<file path="src/rtl/controle_retorno.sv">
// Call/return sequencer for the return-address stack: turns CALL/RET requests into
// push/pop handshakes, tracks stack depth, flags misuse and redirects fetch.
module controle_retorno #(
    parameter int LARGURA      = 11,
    parameter int PROFUNDIDADE = 7
) (
    input  logic                  clk,
    input  logic                  reset,
    input  logic                  call_req,
    input  logic                  ret_req,
    input  logic [LARGURA-1:0]    pc_atual,
    input  logic [LARGURA-1:0]    pc_destino,
    input  logic [LARGURA-1:0]    pilha_topo,
    output logic [LARGURA-1:0]    pilha_dado,
    output logic                  pilha_push,
    output logic                  pilha_pop,
    output logic [LARGURA-1:0]    pc_prox,
    output logic                  pc_load,
    output logic                  ocupado,
    output logic [PROFUNDIDADE:0] nivel,
    output logic                  erro_overflow,
    output logic                  erro_underflow,
    output logic                  erro_conflito
);

    localparam logic [PROFUNDIDADE:0] NIVEL_MAX  = {1'b1, {PROFUNDIDADE{1'b0}}};
    localparam logic [PROFUNDIDADE:0] NIVEL_ZERO = '0;
    localparam logic [PROFUNDIDADE:0] NIVEL_UM   = {{PROFUNDIDADE{1'b0}}, 1'b1};
    localparam logic [LARGURA-1:0]    PC_UM      = {{(LARGURA-1){1'b0}}, 1'b1};

    typedef enum logic [2:0] {
        OCIOSO,
        EMPILHA,
        DESEMPILHA,
        ESPERA_TOPO,
        RETORNA
    } estado_t;

    estado_t                 estado_q, estado_d;
    logic [LARGURA-1:0]      pilha_dado_q, pilha_dado_d;
    logic [LARGURA-1:0]      pc_prox_q, pc_prox_d;
    logic [PROFUNDIDADE:0]   nivel_q, nivel_d;
    logic                    erro_overflow_q, erro_overflow_d;
    logic                    erro_underflow_q, erro_underflow_d;
    logic                    erro_conflito_q, erro_conflito_d;
    logic                    push_c, pop_c, load_c;

    always_ff @(posedge clk) begin
        if (reset) begin
            estado_q         <= OCIOSO;
            pilha_dado_q     <= '0;
            pc_prox_q        <= '0;
            nivel_q          <= '0;
            erro_overflow_q  <= 1'b0;
            erro_underflow_q <= 1'b0;
            erro_conflito_q  <= 1'b0;
        end else begin
            estado_q         <= estado_d;
            pilha_dado_q     <= pilha_dado_d;
            pc_prox_q        <= pc_prox_d;
            nivel_q          <= nivel_d;
            erro_overflow_q  <= erro_overflow_d;
            erro_underflow_q <= erro_underflow_d;
            erro_conflito_q  <= erro_conflito_d;
        end
    end

    // Requests are only decoded in OCIOSO; conflict takes priority over range errors.
    always_comb begin
        estado_d         = estado_q;
        pilha_dado_d     = pilha_dado_q;
        pc_prox_d        = pc_prox_q;
        nivel_d          = nivel_q;
        erro_overflow_d  = erro_overflow_q;
        erro_underflow_d = erro_underflow_q;
        erro_conflito_d  = 1'b0;
        push_c           = 1'b0;
        pop_c            = 1'b0;
        load_c           = 1'b0;

        case (estado_q)
            OCIOSO: begin
                if (call_req && ret_req) begin
                    erro_conflito_d = 1'b1;
                end else if (call_req) begin
                    if (nivel_q == NIVEL_MAX) begin
                        erro_overflow_d = 1'b1;
                    end else begin
                        pilha_dado_d = pc_atual + PC_UM;
                        pc_prox_d    = pc_destino;
                        estado_d     = EMPILHA;
                    end
                end else if (ret_req) begin
                    if (nivel_q == NIVEL_ZERO) begin
                        erro_underflow_d = 1'b1;
                    end else begin
                        estado_d = DESEMPILHA;
                    end
                end
            end
            EMPILHA: begin
                push_c   = 1'b1;
                load_c   = 1'b1;
                nivel_d  = nivel_q + NIVEL_UM;
                estado_d = OCIOSO;
            end
            DESEMPILHA: begin
                pop_c    = 1'b1;
                nivel_d  = nivel_q - NIVEL_UM;
                estado_d = ESPERA_TOPO;
            end
            ESPERA_TOPO: begin
                // The stack presents the popped entry one cycle after the pop strobe.
                pc_prox_d = pilha_topo;
                estado_d  = RETORNA;
            end
            RETORNA: begin
                load_c   = 1'b1;
                estado_d = OCIOSO;
            end
            default: begin
                estado_d = OCIOSO;
            end
        endcase
    end

    assign pilha_dado     = pilha_dado_q;
    assign pilha_push     = push_c;
    assign pilha_pop      = pop_c;
    assign pc_prox        = pc_prox_q;
    assign pc_load        = load_c;
    assign ocupado        = (estado_q != OCIOSO);
    assign nivel          = nivel_q;
    assign erro_overflow  = erro_overflow_q;
    assign erro_underflow = erro_underflow_q;
    assign erro_conflito  = erro_conflito_q;

endmodule

</file>
<file path="config.mk">
export PLATFORM = asap7
export DESIGN_NAME = controle_retorno
export DESIGN_NICKNAME = d
export VERILOG_FILES = /design/src/rtl/controle_retorno.sv
export SDC_FILE = /design/constraint.sdc
export NUM_CORES = 1
export LEC_CHECK = 0
export BUFFER_PORTS_ARGS = -buffer_cell BUFx2_ASAP7_75t_R
export CORE_ASPECT_RATIO = 1.4
export CORE_MARGIN = 1
export CORE_UTILIZATION = 45
export CORNER = BC
export CTS_CLUSTER_DIAMETER = 40
export CTS_CLUSTER_SIZE = 24
export DETAILED_ROUTE_END_ITERATION = 8
export PLACE_DENSITY = 0.72
export SYNTH_ARGS = -nofsm -noshare
export SYNTH_HDL_FRONTEND = slang
export SYNTH_SLANG_ARGS = --single-unit
export TNS_END_PERCENT = 50
</file>
<file path="constraint.sdc">
# times in ps, capacitances in fF
create_clock -name clk -period 215 [get_ports clk]
set_input_delay 53.75 -clock clk [delete_from_list [all_inputs] [get_ports clk]]
set_output_delay 53.75 -clock clk [all_outputs]
set_load 5 [all_outputs]
</file>
==> results of run 1 <==
## layer usage
metal  part of all wire (%)  vias up  global-route usage [%]  routed length, um
M5                      3.3        0                    2.67                 22
M4                       11       27                    3.75                 71
M3                       48      133                    15.2                316
M7                        0        -                       0                  0
M2                       38     1299                    15.5                248
M6                        0        0                       0                  0
M1                        -     1052                       -                  -
## flip-flops by register name, indices dropped and copies added, names as in the netlist
signal          count
erro_overflow       1
estado_q            3
pc_prox            11
pilha_dado         11
erro_underflow      1
nivel               8
erro_conflito       1
## area by class of cell
cell class | instances | area [um^2] | share of cell area (%)
sequential | 36 | 10.5 | 24.8
clock buffer | 7 | 1.04 | 2.44
inverter | 55 | 2.48 | 5.84
timing repair buffer | 96 | 7.67 | 18.1
clock inverter | 1 | 0.0729 | 0.172
multi-input combinational | 157 | 18.6 | 43.8
tap | 72 | 2.10 | 4.95
## worst max-delay path: cells and delay by family (launching register included)
family,cells,cell delay (ps)
simple gates,3,55
buf+inv,3,33
fa+ha+maj,1,22
compound gates,3,50
flops,1,44
## cell usage after synthesis, types with 2 or more instances
master / number / area share (%)
INVx1: 55 / 7.5
DFFHQNx1: 36 / 33
NAND2x1: 36 / 9.8
OA211x2: 24 / 8.7
AOI211x1: 12 / 6.5
OR3x1: 11 / 3.0
AND2x2: 9 / 2.4
AND3x1: 9 / 2.4
XNOR2x2: 9 / 4.5
BUFx2: 8 / 1.8
XOR2x2: 8 / 4.0
OA21x2: 6 / 1.9
AND5x1: 5 / 1.8
AND4x1: 4 / 1.3
BUFx3: 4 / 1.1
AO21x1: 2 / 0.54
AOI21x1: 2 / 0.73
OAI21x1: 2 / 0.73
OR2x2: 2 / 0.54
## how the worst max path moves through the flow
stage,from,end,slack [ps],depth (start not counted)
finish,estado_q[1]$_SDFFE_PP0P_,nivel[6]$_SDFFE_PP0P_,0.9,10
global route,estado_q[1]$_SDFFE_PP0P_,nivel[6]$_SDFFE_PP0P_,-8,10
CTS,estado_q[1]$_SDFFE_PP0P_,nivel[6]$_SDFFE_PP0P_,-1,10
detailed placement,nivel[5]$_SDFFE_PP0P_,pc_prox[1]$_SDFFE_PP0P_,-2,5
global placement,nivel[4]$_SDFFE_PP0P_,pc_prox[7]$_SDFFE_PP0P_,3,5
floorplan,estado_q[0]$_SDFFE_PP0P_,nivel[6]$_SDFFE_PP0P_,-10,10
## what timing repair did
item	in CTS	in global routing
pin swaps	2	6
gates resized for setup	5	9
hold buffers	0	0
endpoints found under the setup margin	14	5
setup buffers	3	3
## cell families (layout without fill, tap and decap cells)
kind of cell / count (synthesis) / in the layout / synth area share, %
flops: 36 / 36 / 32.7
simple gates: 83 / 83 / 24.4
fa+ha+maj: 1 / 1 / 0.635
buf+inv: 68 / 159 / 10.8
xor+xnor: 17 / 17 / 8.48
compound gates: 56 / 56 / 23.0
## stage by stage
step | area (um^2) | utilization, % | std cells
4_1_cts | 41.7 | 60.7 | 421
6_report | 42.4 | 61.7 | 424
3_5_place_dp | 40.2 | 58.5 | 410
5_1_grt | 42.4 | 61.7 | 424
3_3_place_gp | 40.2 | 58.5 | 410
2_1_floorplan | 32.3 | - | 261
## power by group through the flow
stage	combinational, mW	clock, mW	sequential (mW)
finish	0.920	0.220	0.443
global route	0.956	0.230	0.448
CTS	0.890	0.223	0.443
detailed placement	0.863	0	0.454
global placement	0.860	0	0.454
floorplan	0.671	0	0.460
==> run metrics, run 1 <==
total chip power=approximately 1.6 mW; Yosys cell types=36; unrepaired setup endpoints after global routing=true; largest net degree at the start of global routing=24; Syn Inst Count=~260; post-route ant nets=0; Arrival @ worst endpoint=about 250 ps; Syn-to-layout area delta=31.9%; Port-buffer cells=73; fmax=between 4000 and 5000 MHz; number of fill cells in the layout=~410; DRC errors left=0; CP peak stage delay=44 ps; Lkg Pwr=around 28 nW; status=finished, final reports clean; H-Tree Depth=2; first-pass GRT wire length=~1.1 mm; hold path cells=2; Clock Path Buffers=2; die width=9.14 um; Ports=74; Final Hold Vio Count=0; die area=around 110 um^2; Sink Count=36; num rows=36; Reg clk slew, reported paths=~28 ps; final setup vio count=0; worst slew margin relative to its limit=between 70% and 80%; Critical Path RT=roughly 250 ps; register area share after synthesis=about a third; startpoint types=flip-flop; Clock Root Buffer=BUFx2; Routed WL=~660 um; GRT overflow=0; Final Skew=about 3.3 ps; crit path kind=flip-flop to flip-flop; pre-CTS setup slack=-1.81 ps; # Max-Cap Violations=0; vias in the first global route=between 2k and 3k; vias per std cell=between 5 and 6; Clock Latency Late Sink=slightly below 40 ps; setup TNS=0 ps; Cell Chain, Critical Path=BUFx3 > INVx3 > NAND2x2 > INVx4 > FAx1 > OR3x1 > AOI21x1 > AO32x1 > AO21x1 > AND3x1; HP Start=call_req; Power Internal=roughly 0.94 mW; VDD IR max=between 6 and 7 mV; Sw Share=40.4%; #FFs+latches synth=36; Post-Syn Nets=approximately 300; Main synth FF type=DFFHQNx1; combinational fraction of design power=~58%; sequential share of power=28.0%; hold crit path type=input port to flip-flop; slowest CP cell=DFFHQNx1; DR pass1 iterations=3; DR vias=2511; mean area per synthesized cell=between 0.1 and 0.15 um^2; Detailed Place HPWL=roughly 510 um; ys async rst share=0%; Period minus WS final=approximately 210 ps; Final period util=99.6%; Worst R2R Setup Slack=roughly 0.86 ps; worst reg2reg path depth=10; average routed wire per standard cell=between 1.5 and 2 um; kind of end point of the critical path=flip-flop; RD Place Congestion=between 0.5 and 0.6; Initial Util=between 40 and 50%; r2r endpoint=nivel[6]$_SDFFE_PP0P_; Crit Path Max Fanout=4; worst slew pin tran=around 86 ps; most frequent cells in the layout=75 x BUFx2, 53 x INVx1, 36 x DFFHQNx1; Die Y=roughly 12 um; Final WS setup=around 0.86 ps; hold endpoint=erro_conflito$_SDFF_PP0_; Critical R2R Launch=estado_q[1]$_SDFFE_PP0P_; GRT Total Usage=7.59%; First DRT Iteration DRCs=39; CTS tree=done; Layout Nets=roughly 390; Power Dens Cells=between 30000 and 40000 mW/mm^2; yosys warns=1; total CTS buffers=5; most common cell after layout, fill and taps aside=BUFx2; Pins Over Slew Limit=0; Clock Power Share=~14%; share of cells above drive strength 1=approximately 49%; Net Sw Power=0.639 mW; Placeable Area=between 60 and 70 um^2; n_diodes=0; hold slack=30.6 ps; mapped cell area=32.1 um^2
Note: power is estimated with default switching activity, not from simulation.
==> run 2, diff against run 1 <==
--- a/config.mk
+++ b/config.mk
@@ -10,9 +10,10 @@
 export CORE_MARGIN = 1
 export CORE_UTILIZATION = 45
 export CORNER = BC
-export CTS_CLUSTER_DIAMETER = 40
+export CTS_CLUSTER_DIAMETER = 50
 export CTS_CLUSTER_SIZE = 24
 export DETAILED_ROUTE_END_ITERATION = 8
+export GPL_TIMING_DRIVEN = 0
 export PLACE_DENSITY = 0.72
 export SYNTH_ARGS = -nofsm -noshare
 export SYNTH_HDL_FRONTEND = slang
==> run 2 against run 1 <==
Net effect: the run now ends with setup timing unresolved; via count grew 3.3%; critical path depth is 3 lower; maximum frequency down 0.53%; non-clock buffer count increased by 17; cell count increased by 4.0%; critical path type unchanged; global-route usage increased by 0.12 points; worst setup slack got worse by 1.1 ps; register-to-register slack hardly changed; sequential power up 3%; combinational power is 7.4% higher; sequential share of layout area decreased by 0.79 points; first-iteration DRC count increased by 2.6%; largest power group unchanged.
==> run metrics, run 2 (synthesis results as in run 1) <==
H-Tree Depth=2 (unchanged); fmax=4640 MHz (was 4670 MHz); largest net degree at the start of global routing=13 (was 24); Layout Nets=406 (was 389); Final period util=100% (was 99.6%); Ports=74 (unchanged); num rows=36 (unchanged); hold slack=22.6 ps (was 30.6 ps); failing checks=setup timing; Detailed Place HPWL=517 um (was 512 um); worst slew pin tran=48.1 ps (was 86.4 ps); first-pass GRT wire length=1.12 mm (was 1.11 mm); Lkg Pwr=29.7 nW (was 27.6 nW); die area=110 um^2 (unchanged); Final Skew=3.90 ps (was 3.26 ps); share of cells above drive strength 1=52.0% (was 48.6%); Sink Count=36 (unchanged); Final Hold Vio Count=0 (unchanged); VDD IR max=9.26 mV (was 6.13 mV); Power Dens Cells=37900 mW/mm^2 (was 37300 mW/mm^2); Placeable Area=68.8 um^2 (unchanged); Net Sw Power=0.662 mW (was 0.639 mW); unrepaired setup endpoints after global routing=true (unchanged); Critical Path RT=249 ps (was 247 ps); Final WS setup=-0.292 ps (was 0.858 ps); Arrival @ worst endpoint=250 ps (was 246 ps); Syn-to-layout area delta=36.8% (was 31.9%); Initial Util=46.8% (unchanged); Routed WL=704 um (was 659 um); M3 wire len=344 um (was 316 um); wl on M2=266 um (was 248 um); startpoint types=flip-flop (unchanged); Pins Over Slew Limit=0 (unchanged); Period minus WS final=215 ps (was 214 ps); slowest CP cell=DFFHQNx1 (unchanged); vias in the first global route=2502 (was 2503); post-route ant nets=0 (unchanged); average routed wire per standard cell=1.60 um (was 1.55 um); Reg clk slew, reported paths=28 ps (about the same); Clock Root Buffer=BUFx2 (unchanged); Cell Chain, Critical Path=INVx1 > FAx1 > OR3x1 > AOI21x1 > AO32x1 > AO21x1 > AND3x1 (was BUFx3 > INVx3 > NAND2x2 > INVx4 > FAx1 > OR3x1 > AOI21x1 > AO32x1 > AO21x1 > AND3x1); M4 routed WL=67 um (was 71 um); die width=9.14 um (unchanged); CTS tree=done (unchanged); most frequent cells in the layout=80 x BUFx2, 52 x INVx1, 35 x NAND2x1 (was 75 x BUFx2, 53 x INVx1, 36 x DFFHQNx1); DR vias=2595 (was 2511); Clock Path Buffers=2 (unchanged); RD Place Congestion=0.557 (was 0.539); # Max-Cap Violations=0 (unchanged); First DRT Iteration DRCs=40 (was 39); hold buffers post-CTS=0 (unchanged); sequential share of power=27.5% (was 28.0%); worst slew margin relative to its limit=85.0% (was 73.0%); Power Internal=1.00 mW (was 0.944 mW); Crit Path Max Fanout=6 (was 4); final setup vio count=1 (was 0); DR pass1 iterations=3 (unchanged); Port-buffer cells=73 (unchanged); Die Y=12 um (unchanged); pre-CTS setup slack=-15.6 ps (was -1.81 ps); hold crit path type=input port to flip-flop (unchanged); crit path kind=flip-flop to flip-flop (unchanged); Clock Power Share=13.3% (was 13.9%); most common cell after layout, fill and taps aside=BUFx2 (unchanged); status=finished, violations left (was finished, final reports clean); CP peak stage delay=55 ps (was 44 ps); Clock Latency Late Sink=40 ps (was 39 ps); GRT overflow=0 (unchanged); total CTS buffers=5 (unchanged); DRC errors left=0 (unchanged); total chip power=1.67 mW (was 1.58 mW); vias per std cell=5.88 (was 5.92); GRT Total Usage=7.72% (was 7.59%); kind of end point of the critical path=flip-flop (unchanged); combinational fraction of design power=59.3% (was 58.1%); Sw Share=39.7% (was 40.4%); n_diodes=0 (unchanged)
==> run 2: area by class of cell <==
| cell class | instances | area [um^2] |
|---|---|---|
| repair buffers | 100 | 7.96 |
| clock inverters | 1 | 0.0729 |
| flip-flops and latches | 36 | 10.5 |
| clock buffers | 7 | 1.04 |
| inverters | 55 | 2.52 |
| plain buffers | 13 | 1.30 |
| well taps | 72 | 2.10 |
| fillers | 403 | 24.8 |
| multi-input cells | 157 | 18.5 |
==> run 2: final timing paths <==
path / slack [ps] / endpoint / depth (start not counted) / startpoint
max: -0.3 / nivel[6]$_SDFFE_PP0P_ / 7 / nivel[0]$_SDFFE_PP0P_
min: 23 / pc_prox[0]$_SDFFE_PP0P_ / 2 / reset
max reg2reg: -0.3 / nivel[6]$_SDFFE_PP0P_ / 7 / nivel[0]$_SDFFE_PP0P_
min reg2reg: 41 / pc_prox[10]$_SDFFE_PP0P_ / 1 / pc_prox[10]$_SDFFE_PP0P_
==> run 2: worst max-delay path, delay by kind of cell (launching register included) <==
| kind | cells | cell delay, ps |
|---|---|---|
| flops | 1 | 55 |
| compound gates | 3 | 50 |
| simple gates | 2 | 45 |
| fa+ha+maj | 1 | 30 |
| buf+inv | 1 | 28 |
==> run 2: metrics by stage <==
stage,util (%),cell area [um^2],TNS [ps],std cells
after detailed placement,57.8,39.8,-53.3,406
after floorplan,-,32.3,-18.1,261
after global placement,57.8,39.8,-31.7,406
final,64.0,44.0,-0.292,441
after global routing,64.0,44.0,-8.68,441
after CTS,61.6,42.3,-1.45,427
==> run 2: routing by layer <==
metal	up-vias	part of all wire [%]	track usage, %
M6	0	0	0
M1	1086	-	-
M5	0	3.6	2.93
M4	25	9.5	3.31
M2	1353	38	15.6
M7	-	0	0
M3	131	49	15.8
==> run 2: what timing repair did <==
action | in CTS | in global routing
cloned | 1 | 1
setup endpoints to repair | 17 | 25
gates resized for setup | 12 | 18
pin swaps | 7 | 6
setup buffers | 12 | 13
==> run 2: power groups by stage <==
stage	logic (mW)	registers (mW)	clock network, mW
6_report	0.988	0.457	0.221
5_1_grt	1.02	0.463	0.230
4_1_cts	0.897	0.460	0.223
3_5_place_dp	0.829	0.469	0
3_3_place_gp	0.826	0.468	0
2_1_floorplan	0.671	0.460	0
==> run 3, diff against run 2 <==
--- a/config.mk
+++ b/config.mk
@@ -14,7 +14,8 @@
 export CTS_CLUSTER_SIZE = 24
 export DETAILED_ROUTE_END_ITERATION = 8
 export GPL_TIMING_DRIVEN = 0
-export PLACE_DENSITY = 0.72
+export PLACE_DENSITY = 0.7
+export REMOVE_ABC_BUFFERS = 1
 export SYNTH_ARGS = -nofsm -noshare
 export SYNTH_HDL_FRONTEND = slang
 export SYNTH_SLANG_ARGS = --single-unit
==> constraint.sdc (replaced) <==
# times in ps, capacitances in fF
create_clock -name clk -period 274 [get_ports clk]
set_input_delay 68.5 -clock clk [delete_from_list [all_inputs] [get_ports clk]]
set_output_delay 68.5 -clock clk [all_outputs]
set_load 5 [all_outputs]
==> run 3 against run 2 <==
Net effect: the run now ends clean; register-to-register slack improved by 13 ps; worst setup slack improved by 12 ps; critical path depth decreased by 3; count of clock-buffer cells in the layout increased by 1; highest routed layer unchanged; via count decreased by 5.5%; sequential power decreased by 19%.
==> run metrics, run 3 (synthesis results as in run 1) <==
Critical Path RT=206 ps (was 249 ps); Final Skew=2.90 ps (was 3.90 ps); first-pass GRT wire length=1.02 mm (was 1.12 mm); Port-buffer cells=73 (unchanged); Post-Layout Cell Count=403 (was 441); Buf+Inv Stages, Crit Path=2 (was 1); final setup vio count=0 (was 1); Final Hold Vio Count=0 (unchanged); most frequent cells in the layout=80 x BUFx2, 54 x INVx1, 36 x NAND2x1 (was 80 x BUFx2, 52 x INVx1, 35 x NAND2x1); n_diodes=0 (unchanged); Final period util=95.7%; RD Place Congestion=0.521 (was 0.557); Clock Root Buffer=BUFx2 (unchanged); number of fill cells in the layout=387 (was 403); Layout Nets=368 (was 406); Power Dens Cells=27700 mW/mm^2 (was 37900 mW/mm^2); Period minus WS final=between 200 and 300 ps; vias in the first global route=2334 (was 2502); total CTS buffers=5 (unchanged); worst slew pin tran=144 ps (was 48.1 ps); die area=110 um^2 (unchanged); DR vias=2453 (was 2595); Sink Count=36 (unchanged); Routed WL=623 um (was 704 um); Die Y=12 um (unchanged); VDD IR max=5.16 mV (was 9.26 mV); status=finished, final reports clean (was finished, violations left); DR pass1 iterations=3 (unchanged); CTS tree=done (unchanged); pre-CTS setup slack=-23.5 ps (was -15.6 ps); Pins Over Slew Limit=0 (unchanged); share of cells above drive strength 1=45.0% (was 52.0%); Reg clk slew, reported paths=24 ps (was 28 ps); Critical R2R Launch=estado_q[0]$_SDFFE_PP0P_ (was nivel[0]$_SDFFE_PP0P_); HP Start=pc_prox[1]$_SDFFE_PP0P_ (was reset); Worst R2R Setup Slack=13 ps (was -0.3 ps); worst slew margin relative to its limit=55.0% (was 85.0%); fmax=~3800 MHz; GRT overflow=0 (unchanged); Final WS setup=11.9 ps (was -0.292 ps); vias per std cell=6.09 (was 5.88); slowest CP cell=DFFHQNx2 (was DFFHQNx1); Placeable Area=68.8 um^2 (unchanged); GRT Total Usage=6.97% (was 7.72%); Ports=74 (unchanged); most common cell after layout, fill and taps aside=BUFx2 (unchanged); Clock Path Buffers=2 (unchanged); Detailed Place HPWL=476 um (was 517 um); DRC errors left=0 (unchanged); CP peak stage delay=58 ps (was 55 ps); H-Tree Depth=2 (unchanged); # Max-Cap Violations=0 (unchanged); average routed wire per standard cell=1.55 um (was 1.60 um); Syn-to-layout area delta=22.4% (was 36.8%); First DRT Iteration DRCs=44 (was 40); Crit Path Max Fanout=10 (was 6); Clock Latency Late Sink=38 ps (was 40 ps); Lkg Pwr=23.8 nW (was 29.7 nW); unrepaired setup endpoints after global routing=false (was true); post-route ant nets=0 (unchanged); Initial Util=46.8% (unchanged); crit path kind=flip-flop to output pin (was flip-flop to flip-flop); Cell Chain, Critical Path=AND2x2 > NAND2x1 > INVx1 > BUFx2 (was INVx1 > FAx1 > OR3x1 > AOI21x1 > AO32x1 > AO21x1 > AND3x1); largest net degree at the start of global routing=25 (was 13); num rows=36 (unchanged); kind of end point of the critical path=output pin (was flip-flop); hold buffers post-CTS=0 (unchanged); critical path's top delay family=flip-flops (unchanged); placed insts=393 (was 406); startpoint types=flip-flop (unchanged); Arrival @ worst endpoint=194 ps (was 250 ps); hold crit path type=flip-flop to flip-flop (was input port to flip-flop); die width=9.14 um (unchanged); Worst Setup SP=estado_q[0]$_SDFFE_PP0P_ (was nivel[0]$_SDFFE_PP0P_)
==> run 3: cell types whose count changed in the layout (fill, tap and decap cells not counted), moves of 2 or more <==
cell    delta
INVx4      -2
AND2x4     -2
INVx3      -2
INVx1      +2
AND2x2     +2
BUFx6f     -7
BUFx3     -27
==> run 3: final cells by class <==
cell class | instances | area (um^2) | share of cell area, %
tap | 72 | 2.10 | 5.34
clock buffer | 8 | 0.627 | 1.59
timing repair buffer | 75 | 5.50 | 14.0
multi-input combinational | 157 | 18.2 | 46.2
sequential | 36 | 10.5 | 26.8
inverter | 55 | 2.42 | 6.15
==> run 3: final timing paths <==
kind	endpoint	depth (start not counted)
setup / recovery	pilha_pop	4
hold / removal	pc_prox[1]$_SDFFE_PP0P_	1
setup reg to reg	nivel[6]$_SDFFE_PP0P_	9
hold reg to reg	pc_prox[1]$_SDFFE_PP0P_	1
==> run 3: routing by layer <==
metal / wire length (um) / global-route usage, % / vias up / share of wire, %
M7: 0 / 0 / - / 0
M6: 0 / 0 / 0 / 0
M5: 30 / 2.89 / 0 / 4.8
M4: 55 / 3.02 / 31 / 8.8
M3: 301 / 14.0 / 136 / 48
M2: 235 / 14.2 / 1276 / 38
M1: - / - / 1010 / -
==> run 3: stage by stage <==
| stage | hold slack [ps] | util, % | TNS, ps | area, um^2 | total power, mW |
|---|---|---|---|---|---|
| global placement | 40.2 | 56.0 | -47.0 | 38.5 | 0.984 |
| global route | 42.1 | 57.2 | 0 | 39.3 | 1.13 |
| floorplan | 38.8 | - | -21.7 | 31.1 | 0.855 |
| finish | 40.6 | 57.2 | 0 | 39.3 | 1.09 |
| CTS | 41.2 | 56.9 | 0 | 39.1 | 1.09 |
| detailed placement | 40.0 | 56.0 | -47.6 | 38.5 | 0.985 |
==> run 3: power breakdown <==
group | switching (mW) | internal [mW] | total (mW)
clock network | 0.0647 | 0.0426 | 0.107
logic | 0.342 | 0.271 | 0.613
registers | 0.0628 | 0.308 | 0.370
==> run 3: what timing repair did <==
| action | in CTS | in global routing |
|---|---|---|
| resized for setup | 2 | 1 |
| endpoints found under the setup margin | 4 | 2 |
| setup buffers | 0 | 2 |
